`src/rtl/sram_port_arbiter.sv`:
```
// Three-way arbiter (IO > D > I, with I promoted after MAX_WAIT losses) for a single-port SRAM.
// GNT one cycle after request edge; write done 1 cycle later, read data 2 cycles later; requesters hold REQ until GNT.
module sram_port_arbiter #(
  parameter int DATA_WIDTH = 8,
  parameter int ADDR_WIDTH = 9,
  parameter int MAX_WAIT   = 4,
  parameter int CNT_WIDTH  = 3
) (
  input  logic                  clk,
  input  logic                  rst_n,
  input  logic                  io_lock,
  input  logic                  io_req,
  input  logic                  d_req,
  input  logic                  i_req,
  input  logic                  io_we,
  input  logic                  d_we,
  input  logic [ADDR_WIDTH-1:0] io_addr,
  input  logic [ADDR_WIDTH-1:0] d_addr,
  input  logic [ADDR_WIDTH-1:0] i_addr,
  input  logic [DATA_WIDTH-1:0] io_wdata,
  input  logic [DATA_WIDTH-1:0] d_wdata,
  output logic                  io_gnt,
  output logic                  d_gnt,
  output logic                  i_gnt,
  output logic                  io_rvalid,
  output logic                  d_rvalid,
  output logic                  i_rvalid,
  output logic [DATA_WIDTH-1:0] rdata,
  output logic                  busy,
  output logic                  cen,
  output logic                  wen,
  output logic [ADDR_WIDTH-1:0] a,
  output logic [DATA_WIDTH-1:0] d,
  input  logic [DATA_WIDTH-1:0] q
);

  typedef enum logic [1:0] {IDLE, ISSUE, RDWAIT} state_t;
  typedef enum logic [1:0] {SEL_IO, SEL_D, SEL_I} sel_t;

  localparam logic [CNT_WIDTH-1:0] WAIT_MAX = CNT_WIDTH'(MAX_WAIT);

  state_t                state, state_nxt;
  sel_t                  sel, sel_nxt, win;
  logic                  cen_nxt, wen_nxt;
  logic [ADDR_WIDTH-1:0] a_nxt;
  logic [DATA_WIDTH-1:0] d_nxt, rdata_nxt;
  logic [2:0]            gnt, gnt_nxt, rvalid, rvalid_nxt;
  logic [CNT_WIDTH-1:0]  wait_cnt, cnt_nxt;
  logic                  io_el, d_el, i_el;

  function automatic logic [2:0] onehot(input sel_t s);
    case (s)
      SEL_IO:  onehot = 3'b001;
      SEL_D:   onehot = 3'b010;
      SEL_I:   onehot = 3'b100;
      default: onehot = 3'b000;
    endcase
  endfunction

  assign io_el = io_req;
  assign d_el  = ~io_lock & d_req;
  assign i_el  = ~io_lock & i_req;

  // A starved instruction port jumps ahead of the data port, never ahead of IO.
  always_comb begin
    win = SEL_D;
    if (io_el)
      win = SEL_IO;
    else if (i_el && ((wait_cnt == WAIT_MAX) || !d_el))
      win = SEL_I;
  end

  always_comb begin
    state_nxt  = state;
    sel_nxt    = sel;
    cen_nxt    = 1'b1;
    wen_nxt    = wen;
    a_nxt      = a;
    d_nxt      = d;
    rdata_nxt  = rdata;
    gnt_nxt    = 3'b000;
    rvalid_nxt = 3'b000;
    cnt_nxt    = wait_cnt;
    case (state)
      IDLE: begin
        if (io_el || d_el || i_el) begin
          case (win)
            SEL_IO: begin
              a_nxt   = io_addr;
              wen_nxt = ~io_we;
              d_nxt   = io_wdata;
            end
            SEL_D: begin
              a_nxt   = d_addr;
              wen_nxt = ~d_we;
              d_nxt   = d_wdata;
            end
            default: begin
              a_nxt   = i_addr;
              wen_nxt = 1'b1;
            end
          endcase
          cen_nxt   = 1'b0;
          gnt_nxt   = onehot(win);
          sel_nxt   = win;
          state_nxt = ISSUE;
          if (win == SEL_I)
            cnt_nxt = '0;
          else if (i_el && (wait_cnt != WAIT_MAX))
            cnt_nxt = wait_cnt + 1'b1;
        end
      end
      ISSUE: state_nxt = wen ? RDWAIT : IDLE;
      RDWAIT: begin
        rdata_nxt  = q;
        rvalid_nxt = onehot(sel);
        state_nxt  = IDLE;
      end
      default: state_nxt = IDLE;
    endcase
  end

  always_ff @(posedge clk or negedge rst_n) begin
    if (!rst_n) begin
      state    <= IDLE;
      sel      <= SEL_IO;
      cen      <= 1'b1;
      wen      <= 1'b1;
      a        <= '0;
      d        <= '0;
      rdata    <= '0;
      gnt      <= 3'b000;
      rvalid   <= 3'b000;
      wait_cnt <= '0;
    end else begin
      state    <= state_nxt;
      sel      <= sel_nxt;
      cen      <= cen_nxt;
      wen      <= wen_nxt;
      a        <= a_nxt;
      d        <= d_nxt;
      rdata    <= rdata_nxt;
      gnt      <= gnt_nxt;
      rvalid   <= rvalid_nxt;
      wait_cnt <= cnt_nxt;
    end
  end

  assign {i_gnt, d_gnt, io_gnt}          = gnt;
  assign {i_rvalid, d_rvalid, io_rvalid} = rvalid;
  assign busy = (state != IDLE);

endmodule
```
`config.mk`:
```
export PLATFORM = asap7
export DESIGN_NAME = sram_port_arbiter
export DESIGN_NICKNAME = d
export VERILOG_FILES = /design/src/rtl/sram_port_arbiter.sv
export SDC_FILE = /design/constraint.sdc
export NUM_CORES = 1
export LEC_CHECK = 0
export BUFFER_PORTS_ARGS = -buffer_cell BUFx2_ASAP7_75t_R
export CAP_MARGIN = 20
export CORE_MARGIN = 1
export CORE_UTILIZATION = 30
export CORNER = BC
export DETAILED_ROUTE_END_ITERATION = 7
export SKIP_CTS_REPAIR_TIMING = 1
export SLEW_MARGIN = 20
export SYNTH_ARGS = -nofsm -noshare
export SYNTH_HDL_FRONTEND = slang
export SYNTH_SLANG_ARGS = --single-unit
export TNS_END_PERCENT = 100
```
`constraint.sdc`:
```
# times in ps, capacitances in fF
create_clock -name clk -period 170 [get_ports clk]
set_input_delay 17 -clock clk [delete_from_list [all_inputs] [get_ports clk]]
set_output_delay 17 -clock clk [all_outputs]
set_load 1 [all_outputs]
```
Word level (Yosys, flattened, before mapping)
Cells that the tools add are included.
Widths: inputs -> output; s select.
{"block": "op_classes", "add_sub_neg": 1, "mul": 0, "div": 0, "order_cmp": 0, "n_eq_ne": 9, "n_shift": 0, "mux": 17, "n_bitwise": 5, "reduce_logical": 15}
{"cell": "$pmux 3 s3", "n": 2}
{"cell": "$pmux 9 s2", "n": 1}
{"cell": "$pmux 8 s2", "n": 1}
{"cell": "$mux 3", "n": 5}
{"cell": "$mux 2", "n": 4}
{"cell": "$eq 2x1->1 const B", "n": 3}
{"cell": "$eq 2x2->1 const B", "n": 3}
{"cell": "$logic_not 2->1", "n": 3}
{"cell": "$reduce_and 3->1", "n": 2}
{"cell": "$reduce_bool 2->1", "n": 3}
{"cell": "$pmux 2 s2", "n": 1}
{"cell": "$add 3x1->3 const B", "n": 1}
{"cell": "$eq 3x3->1 const B", "n": 1}
{"cell": "$logic_or 1x1->1", "n": 3}
{"cell": "$ne 3x3->1 const B", "n": 1}
{"cell": "$not 1->1", "n": 3}
{"cell": "$and 1x1->1", "n": 2}
{"cell": "$logic_and 1x1->1", "n": 2}
{"cell": "$mux 1", "n": 2}
{"cell": "$ne 2x2->1 const B", "n": 1}
{"cell": "$pmux 1 s2", "n": 1}
{"cell": "$reduce_and 2->1", "n": 1}
{"cell": "$logic_not 1->1", "n": 1}
{"block": "totals", "regBits": 40, "latchBits": 0, "ramBits": 0, "romBits": 0, "out_inout_bits": 34, "n_memories": 0}

Longest topological paths before layout
Gate-level depths: netlist of the first run.
{"block": "logic_depth", "word_depth": 11, "depth_mapped": 7}

Least setup slack after synthesis of the first run
OpenSTA, ideal clock, no wires.
{"block": "synth_timing", "kind": "reg2reg", "from": "register state[1]", "to": "register a[1]", "arrival_ps": 167.3, "required_ps": 155.3, "setup_slack_ps": -12.0, "path_stages_with_launch": 6, "n_path_buf": 1, "path_cell_list": "DFFASRHQNx1 NAND2x1 AOI221x1 NAND2x1 BUFx6f OA31x2"}
{"block": "synth_via", "elab_chain_cells": 2}
{"item": "start: declaration", "line": "42", "text": "state_t state, state_nxt;"}
{"item": "start signal: assignment", "line": "136", "text": "state <= state_nxt;"}
{"item": "$logic_not 2->1", "line": "84", "text": "case (state)"}
{"item": "$reduce_and 2->1 (no line)"}
{"item": "end signal: assignment", "line": "140", "text": "a <= a_nxt;"}
{"item": "end: declaration", "line": "32", "text": "output logic [ADDR_WIDTH-1:0] a,"}
Every way passes these cells.
A chain may end at the register's enable or synchronous reset.

Worst setup path in the final report of the first run
{"block": "layout_timing", "from": "register wait_cnt[1]", "to": "register d[2]"}
{"block": "layout_via", "elab_chain_cells": 8}
{"item": "start: declaration", "line": "48", "text": "logic [CNT_WIDTH-1:0] wait_cnt, cnt_nxt;"}
{"item": "start signal: assignment", "line": "145", "text": "wait_cnt <= cnt_nxt;"}
{"item": "$eq 3x3->1 (*)", "line": "69", "text": "else if (i_el && ((wait_cnt == WAIT_MAX) || !d_el))"}
{"item": "$logic_or 1x1->1 (*)", "line": "69"}
{"item": "$logic_and 1x1->1 (*)", "line": "69"}
{"item": "$mux 2 (*)", "line": "69"}
{"item": "$mux 2 (*)", "line": "67", "text": "if (io_el)"}
{"item": "$eq 2x1->1 / $logic_not 2->1 (equally long branches)", "line": "87", "text": "case (win)"}
{"item": "$reduce_bool 2->1 (no line)"}
{"item": "$reduce_and 3->1 (no line)"}
{"item": "end signal: assignment", "line": "141", "text": "d <= d_nxt;"}
{"item": "end: declaration", "line": "33", "text": "output logic [DATA_WIDTH-1:0] d,"}
Mark *: on every way between the ends. The rest lies on a longest branch, timed or not.

==> flow_metrics.py, run 1 <==
metrics = {
    "status": {
        "outcome": "complete, no violations",
    },
    "clock_network": {
        "clockBufferDepth": 2,
        "cts_tree": "built",
        "htree_levels": 2,
        "numCtsBuffers": 5,
        "clock_latency_ps": 40,
        "clockRootBuffer": "BUFx2",
        "clock-sinks": 40,
        "cts.clk_slew.worst_paths_ps": 27,
    },
    "floorplan": {
        "initial_utilization": 0.304,
        "die_x_microns": 12.4,
        "core_sq_um": 106,
        "die-area_sq_um": 153,
        "top_level_ports": 93,
        "fp.dieH_microns": 12.4,
        "fp-row-count": 38,
    },
    "placement": {
        "hpwl_microns": 591,
        "port_buffers": 92,
        "place.gp.congestion": 0.536,
    },
    "yosys": {
        "netlist_area_sq_um": 32.2,
        "ys_seq_area_frac": 0.471,
        "synth_largest_area_cell": "DFFASRHQNx1",
        "synth_top_cell_area_share": 0.471,
        "syn_inst": 227,
        "ys_warn_count": 1,
        "ys_top_cells_by_area": "DFFASRHQNx1 (47%), INVx1 (6.9%), OA31x2 (6.1%)",
        "synth-seq-cells": 40,
        "syn_avg_cell_area_sq_um": 0.142,
        "yosysUniqueCellTypes": 27,
    },
    "detailed_routing": {
        "vias_per_cell": 5.68,
        "first_pass_iters": 2,
        "drt-initial-drc-count": 37,
        "drt_wl_total_microns": 809,
        "wl_per_cell_microns": 1.60,
        "via_count": 2873,
        "final_antenna_net_count": 0,
        "route.detailed.drc": 0,
    },
    "timing": {
        "maxSlewViolCount": 0,
        "relSlewSlack": 0.802,
        "rsz0062_at_grt": "yes",
        "clock_skew_ps": 3.54,
        "fmax_mhz": 5960,
        "finalCriticalPeriod_ps": 168,
        "hold_viol": 0,
        "worst_pin_slew_ps": 63.4,
        "fin_hold_ws_ps": 1.77,
        "finalCritPeriodShare": 0.987,
        "finalSetupViolations": 0,
    },
    "power_and_ir_drop": {
        "leakage_nw": 23.3,
        "powerDensity_mw_per_mm2": 37400,
        "finalPower_mw": 1.82,
        "vdd_drop_max_v": 0.0103,
    },
    "critical_path": {
        "reg2reg_from": "wait_cnt[1]",
        "crit_fanout": 10,
        "critPathRequiredTime_ps": 197,
        "crit_path_start_kind": "register",
        "arrival_ps": 195,
        "reg2reg_depth": 5,
        "path_class": "reg2reg",
        "rrSetupSlack_ps": 2,
        "worstSetupEndpointType": "register",
        "regToRegEndpoint": "d[2]",
    },
    "global_routing": {
        "grt.overflow.total": 0,
        "track_usage": 0.0607,
        "grt_pass1_vias": 2651,
        "grt_start_max_net_pins": 27,
        "grt_first_pass_wirelength_mm": 1.19,
    },
    "layout": {
        "final_common_cell": "BUFx2",
        "layout_common_cells": "BUFx2 (146), INVx1 (51), DFFASRHQNx1 (40), TIEHIx1 (40), BUFx3 (25)",
        "final_layout_size_suffix_gt1_frac": 0.491,
        "fin_nets": 488,
        "diodes": 0,
        "syn_to_final_growth_pct": 50.5,
        "final_util": 0.458,
    },
    "worst_hold_path": {
        "hp-start": "io_wdata[6]",
        "whs_endpoint": "d[6]",
        "hold_class": "in2reg",
        "hold-path-cell-count": 4,
    },
    "flow_run": {
        "maxCapViolations": 0,
    },
}
layer usage:
layer,share of wire,routed length [microns],GRT usage
M2,0.34,276,0.124
M3,0.50,408,0.126
M4,0.094,76,0.0242
M5,0.059,48,0.0237
M6,0,0,0
M7,0,0,0
cells in the mapped netlist (all sizes together):
cell / n
AND2: 1
NAND3: 1
OAI22: 2
AO32: 8
INV: 53
AND4: 2
TIEHI: 1
OR5: 2
AOI22: 9
AO31: 1
DFFASRHQN: 40
AND3: 18
NAND2: 3
OR3: 11
BUF: 13
AND5: 1
NOR2: 19
OA21: 19
XNOR2: 1
AOI221: 1
OA31: 9
AO21: 12
area by class of cell:
type,count,area (sq um)
Tie cell,40,1.75
Sequential cell,40,15.2
Inverter,53,2.36
Multi-Input combinational cell,120,13.4
Clock buffer,6,0.539
Clock inverter,2,0.175
Timing Repair Buffer,169,12.9
Fill cell,554,57.3
Tap cell,76,2.22
state kept, by name (all words and copies together) (netlist names):
register	cells
rvalid	3
wait_cnt	3
d	8
gnt	3
sel	2
state	2
wen	1
cen	1
rdata	8
a	9
critical path, cell delays in order, from the launching register on:
cell         delay (ps)
DFFASRHQNx1          56
INVx1                12
OR5x1                33
BUFx6f               18
AO32x1               24
AOI22x1              11
cell families (layout without fill, tap and decap cells):
group,Yosys count,after routing,synth area share
compound gates,61,61,0.247
buf+inv,66,230,0.113
flops,40,40,0.471
other cells,1,40,0.00136
simple gates,58,58,0.163
xor+xnor,1,1,0.00498
metrics by stage:
step | setup slack (ps) | instances | area, sq um | setup TNS (ps)
floorplan | -11.3 | 266 | 34.0 | -143
global placement | 5.17 | 439 | 43.3 | 0
detailed placement | 3.17 | 439 | 43.3 | 0
CTS | -1.24 | 447 | 44.0 | -2.53
global route | -3.17 | 506 | 48.5 | -28.4
finish | 2.28 | 506 | 48.5 | 0
how the worst max path moves through the flow:
stage           startpoint   end  slack, ps  cells after the start
2_1_floorplan     state[1]  a[1]        -11                      5
3_3_place_gp      state[0]  a[0]          5                      5
3_5_place_dp   wait_cnt[1]  d[7]          3                      5
4_1_cts           state[0]  a[0]         -1                      5
5_1_grt        wait_cnt[1]  d[7]         -3                      5
6_report       wait_cnt[1]  d[2]          2                      5
power by group:
| part | leakage, nW | switching (mW) | internal (mW) |
|---|---|---|---|
| Clock | 0.500 | 0.123 | 0.0748 |
| Combinational | 18.1 | 0.425 | 0.529 |
| Sequential | 4.63 | 0.0994 | 0.563 |
| Total | 23.3 | 0.648 | 1.17 |
(Power assumes the default switching activity.)
==> inputs of run 2 (changes only) <==
- CORE_UTILIZATION: 30 -> 38
- PLACE_DENSITY: not set -> 0.67
==> run 2 against run 1 <==
Net effect:
- worst hold slack improved by 1.2 ps
- first-iteration DRC count increased by 8.1%
- global-route usage grew 1.2 points
- clock skew barely moved
- maximum frequency is 0.66% lower
- non-clock buffer count shrank 6
- routed wire length fell by 4.1%
- clock power is essentially flat
- die area is 18% lower
- sequential cell count is the same
- core utilization grew 13 points
- critical path depth unchanged
- critical path type unchanged
==> flow_metrics.py, run 2 (synthesis results as in run 1) <==
metrics = {
    "status": {
        "outcome": "complete, no violations",
    },
    "critical_path": {
        "path_class": "reg2reg",
        "cp_slowest_cell": "DFFASRHQNx1",
        "cp_top_family": "simple AND/OR/NAND/NOR gates",
        "arrival_ps": 199,
        "crit_chain": "NAND2x1 -> BUFx3 -> OR5x1 -> XNOR2x2 -> AND2x2",
        "max_stage_delay_ps": 49,
        "critPathRequiredTime_ps": 200,
        "crit_fanout": 12,
        "worstSetupEndpointType": "register",
        "crit_path_start_kind": "register",
        "rrSetupSlack_ps": 1,
        "path_buf_inv": 1,
    },
    "power_and_ir_drop": {
        "leakage_nw": 22.8,
        "powerDensity_mw_per_mm2": 37200,
        "vdd_drop_max_v": 0.00956,
    },
    "clock_network": {
        "clock-sinks": 40,
        "htree_levels": 2,
        "clockBufferDepth": 2,
        "cts.clk_slew.worst_paths_ps": 30,
        "cts_tree": "built",
        "clock_latency_ps": 40,
        "clockRootBuffer": "BUFx2",
        "numCtsBuffers": 5,
    },
    "floorplan": {
        "fp-row-count": 33,
        "top_level_ports": 93,
        "fp.dieH_microns": 11.2,
        "die-area_sq_um": 126,
        "die_x_microns": 11.2,
        "initial_utilization": 0.394,
        "core_sq_um": 81.8,
    },
    "detailed_routing": {
        "final_antenna_net_count": 0,
        "wl_per_cell_microns": 1.58,
        "drt_wl_total_microns": 776,
        "first_pass_iters": 4,
        "vias_per_cell": 5.86,
        "dr_wl_m4_microns": 95,
        "wl_m2_microns": 262,
        "drt-initial-drc-count": 40,
        "m3_wirelength_microns": 367,
        "route.detailed.drc": 0,
        "via_count": 2873,
    },
    "layout": {
        "layout_common_cells": "BUFx2 (145), INVx1 (51), DFFASRHQNx1 (40), TIEHIx1 (40), BUFx3 (21)",
        "syn_to_final_growth_pct": 48.3,
        "final_util": 0.584,
        "final_common_cell": "BUFx2",
        "fin_nets": 482,
        "fillers": 440,
        "top_regs": "a x9, d x8, rdata x8",
        "top_register": "a",
        "design_area_sq_um": 47.8,
        "largest_reg_flops": 9,
        "diodes": 0,
        "final_layout_size_suffix_gt1_frac": 0.486,
    },
    "timing": {
        "finalCriticalPeriod_ps": 169,
        "relSlewSlack": 0.836,
        "maxSlewViolCount": 0,
        "hold_viol": 0,
        "finalSetupViolations": 0,
        "rsz0062_at_grt": "yes",
        "clock_skew_ps": 3.55,
        "finalCritPeriodShare": 0.993,
        "worst_pin_slew_ps": 52.5,
        "fmax_mhz": 5920,
    },
    "flow_run": {
        "maxCapViolations": 0,
    },
    "global_routing": {
        "grt_pass1_vias": 2607,
        "grt.overflow.total": 0,
        "grt_first_pass_wirelength_mm": 1.17,
        "grt_start_max_net_pins": 20,
        "track_usage": 0.0723,
    },
    "placement": {
        "place.gp.congestion": 0.514,
        "placed_area_sq_um": 43.1,
        "hpwl_microns": 572,
        "port_buffers": 92,
    },
    "worst_hold_path": {
        "hold_class": "in2reg",
    },
}
[run 2: metrics by stage]
step | std cells | power, mW | setup slack [ps] | hold slack [ps] | setup TNS [ps]
global placement | 431 | 1.54 | 4.60 | 26.6 | 0
floorplan | 266 | 1.28 | -11.3 | -8.79 | -143
CTS | 439 | 1.74 | -1.52 | -18.8 | -1.52
global route | 490 | 1.85 | -1.89 | 0.487 | -4.59
finish | 490 | 1.78 | 1.17 | 2.99 | 0
detailed placement | 431 | 1.55 | 3.50 | 26.2 | 0
[run 2: tightest hold or removal path: stages]
cell     delay (ps)
BUFx2            11
NOR2x1            6
AO32x1           18
AOI22x1           7
[run 2: layer usage]
| metal | vias up | track usage | part of all wire |
|---|---|---|---|
| M1 | 1108 | - | - |
| M2 | 1499 | 0.157 | 0.34 |
| M3 | 205 | 0.141 | 0.47 |
| M4 | 61 | 0.0278 | 0.12 |
| M5 | 0 | 0.0288 | 0.067 |
| M6 | 0 | 0 | 0 |
| M7 | - | 0 | 0 |
[run 2: cell type report]
| cell class | count | area [sq um] | share of cell area |
|---|---|---|---|
| flip-flops and latches | 40 | 15.2 | 0.317 |
| multi-input cells | 120 | 13.5 | 0.283 |
| repair buffers | 163 | 12.3 | 0.258 |
| inverters | 53 | 2.36 | 0.0494 |
| well taps | 66 | 1.92 | 0.0403 |
| tie cells | 40 | 1.75 | 0.0366 |
| clock buffers | 6 | 0.539 | 0.0113 |
| clock inverters | 2 | 0.175 | 0.00366 |
[run 2: where the power goes]
part	switching (mW)	internal, mW	leakage [nW]
sequential	0.0968	0.563	4.63
clock	0.125	0.0750	0.500
combinational	0.423	0.496	17.7
total	0.645	1.13	22.8
[run 2: final timing paths]
check | endpoint | cells after the start | startpoint
setup / recovery | wait_cnt[2] | 5 | state[0]
hold / removal | d[0] | 4 | d_wdata[0]
setup reg to reg | wait_cnt[2] | 5 | state[0]
hold reg to reg | wen | 1 | wen
max in group asynchronous | sel[1] | 5 | rst_n
min in group asynchronous | wen | 4 | rst_n
==> inputs of run 3 (changes only) <==
- BUFFER_PORTS_ARGS: -buffer_cell BUFx2_ASAP7_75t_R -> not set
- CORE_UTILIZATION: 38 -> 57
- DONT_BUFFER_PORTS: not set -> 1
- PLACE_DENSITY: 0.67 -> 0.78
==> run 3 against run 2 <==
Net effect:
- the flow now finishes with violations (negative setup slack)
- global-route usage rose by 1.5 points
- maximum frequency shrank 2.7%
- sequential share of layout area rose by 3.2 points
- sequential cell count is the same
- non-clock buffer count shrank 54
- core utilization rose by 21 points
- total power fell by 4.9%
- via count down 4.5%
- worst hold slack got worse by 2.9 ps
- critical endpoint is now a[0]
- critical path type unchanged
==> flow_metrics.py, run 3 (synthesis results as in run 1) <==
metrics = {
    "floorplan": {
        "fp.dieH_microns": 9.52,
        "die_x_microns": 9.52,
        "core_sq_um": 54.3,
        "top_level_ports": 93,
        "fp-row-count": 27,
        "initial_utilization": 0.593,
        "die-area_sq_um": 90.6,
    },
    "global_routing": {
        "grt_start_max_net_pins": 41,
        "track_usage": 0.0876,
        "grt.overflow.total": 0,
        "grt_first_pass_wirelength_microns": 994,
        "grt_pass1_vias": 2189,
    },
    "layout": {
        "largest_reg_flops": 9,
        "top_regs": "a x9, d x8, rdata x8",
        "final_layout_size_suffix_gt1_frac": 0.407,
        "final_common_cell": "BUFx2",
        "diodes": 0,
        "fin_nets": 429,
        "final_util": 0.798,
        "syn_to_final_growth_pct": 34.6,
        "layout_common_cells": "BUFx2 (94), INVx1 (51), DFFASRHQNx1 (40), TIEHIx1 (40)",
        "top_register": "a",
    },
    "timing": {
        "finalSetupViolations": 11,
        "rsz0062_at_grt": "yes",
        "worst_pin_slew_ps": 131,
        "maxSlewViolCount": 0,
        "setup_ws_ps": -3.61,
        "hold_viol": 0,
        "relSlewSlack": 0.590,
        "finalCriticalPeriod_ps": 174,
        "finalCritPeriodShare": 1.02,
        "clock_skew_ps": 3.38,
        "fin_hold_ws_ps": 0.0730,
        "fmax_mhz": 5760,
    },
    "clock_network": {
        "numCtsBuffers": 5,
        "clockRootBuffer": "BUFx2",
        "clockBufferDepth": 2,
        "cts_tree": "built",
        "cts.clk_slew.worst_paths_ps": 28,
        "clock_latency_ps": 40,
        "clock-sinks": 40,
        "htree_levels": 2,
    },
    "placement": {
        "port_buffers": 0,
        "place.gp.congestion": 0.521,
        "hpwl_microns": 472,
    },
    "critical_path": {
        "crit_fanout": 9,
        "crit_path_start_kind": "register",
        "worstSetupEndpointType": "register",
        "arrival_ps": 203,
        "critPathRequiredTime_ps": 199,
        "path_class": "reg2reg",
    },
    "detailed_routing": {
        "via_count": 2744,
        "first_pass_iters": 4,
        "route.detailed.drc": 0,
        "final_antenna_net_count": 0,
        "drt_wl_total_microns": 785,
        "wl_per_cell_microns": 1.85,
        "vias_per_cell": 6.46,
        "drt-initial-drc-count": 66,
    },
    "power_and_ir_drop": {
        "powerDensity_mw_per_mm2": 39000,
        "leakage_nw": 20.2,
        "vdd_drop_max_v": 0.0106,
    },
    "status": {
        "failed_checks": "negative setup slack",
        "outcome": "finished with violations",
    },
    "worst_hold_path": {
        "hold_class": "in2reg",
    },
    "flow_run": {
        "maxCapViolations": 0,
    },
}
run 3: cell types whose count changed in the layout (fill, tap and decap cells not counted):
cell,delta
AND5x1,+1
AND5x2,-1
AO21x1,+1
BUFx2,-51
BUFx3,-3
run 3: stage by stage:
stage                     TNS, ps  power, mW  worst slack (ps)  instances  instance area [sq um]
after floorplan              -143       1.28             -11.3        266                   34.0
after global placement          0       1.35              2.13        320                   35.5
after detailed placement   -0.982       1.36            -0.982        320                   35.5
after CTS                   -38.9       1.56             -5.17        328                   36.2
after global routing        -63.4       1.75             -5.26        425                   43.4
final                       -25.2       1.69             -3.61        425                   43.4
run 3: path summary, 6_finish.rpt:
kind / from / to / slack [ps] / depth (start not counted)
worst max-delay path: wait_cnt[0] / a[0] / -4 / 4
worst min-delay path: io_wdata[2] / d[2] / 0.07 / 4
worst max register to register: wait_cnt[0] / a[0] / -4 / 4
worst min register to register: d[6] / d[6] / 38 / 1
max in group asynchronous: rst_n / cen / 107 / 2
min in group asynchronous: rst_n / a[6] / 8 / 2
run 3: area by class of cell:
cell class,instances,area (sq um)
fill,251,10.9
clock buffer,6,0.539
inverter,53,2.36
clock inverter,2,0.175
sequential,40,15.2
timing repair buffer,109,8.35
tap,54,1.57
multi-input combinational,121,13.5
tie,40,1.75
run 3: where the power goes:
part | switching [mW] | internal, mW | total (mW) | leakage [nW]
Sequential | 0.0972 | 0.564 | 0.661 | 4.63
Clock | 0.127 | 0.0750 | 0.202 | 0.500
Combinational | 0.403 | 0.427 | 0.830 | 15.1
run 3: per-layer routing:
metal  routed length, microns  vias up  track usage  share of wire
M3                        406      250        0.168           0.52
M7                          0        -            0              0
M2                        214     1404        0.172           0.27
M5                         72        0       0.0571          0.092
M6                          0        0            0              0
M1                          -     1004            -              -
M4                         92       86       0.0377           0.12
run 3: critical path: stages (launching register included):
cell and delay [ps]:
DFFASRHQNx1 53, BUFx3 17, AND5x1 45, OA21x2 25, OA31x2 20
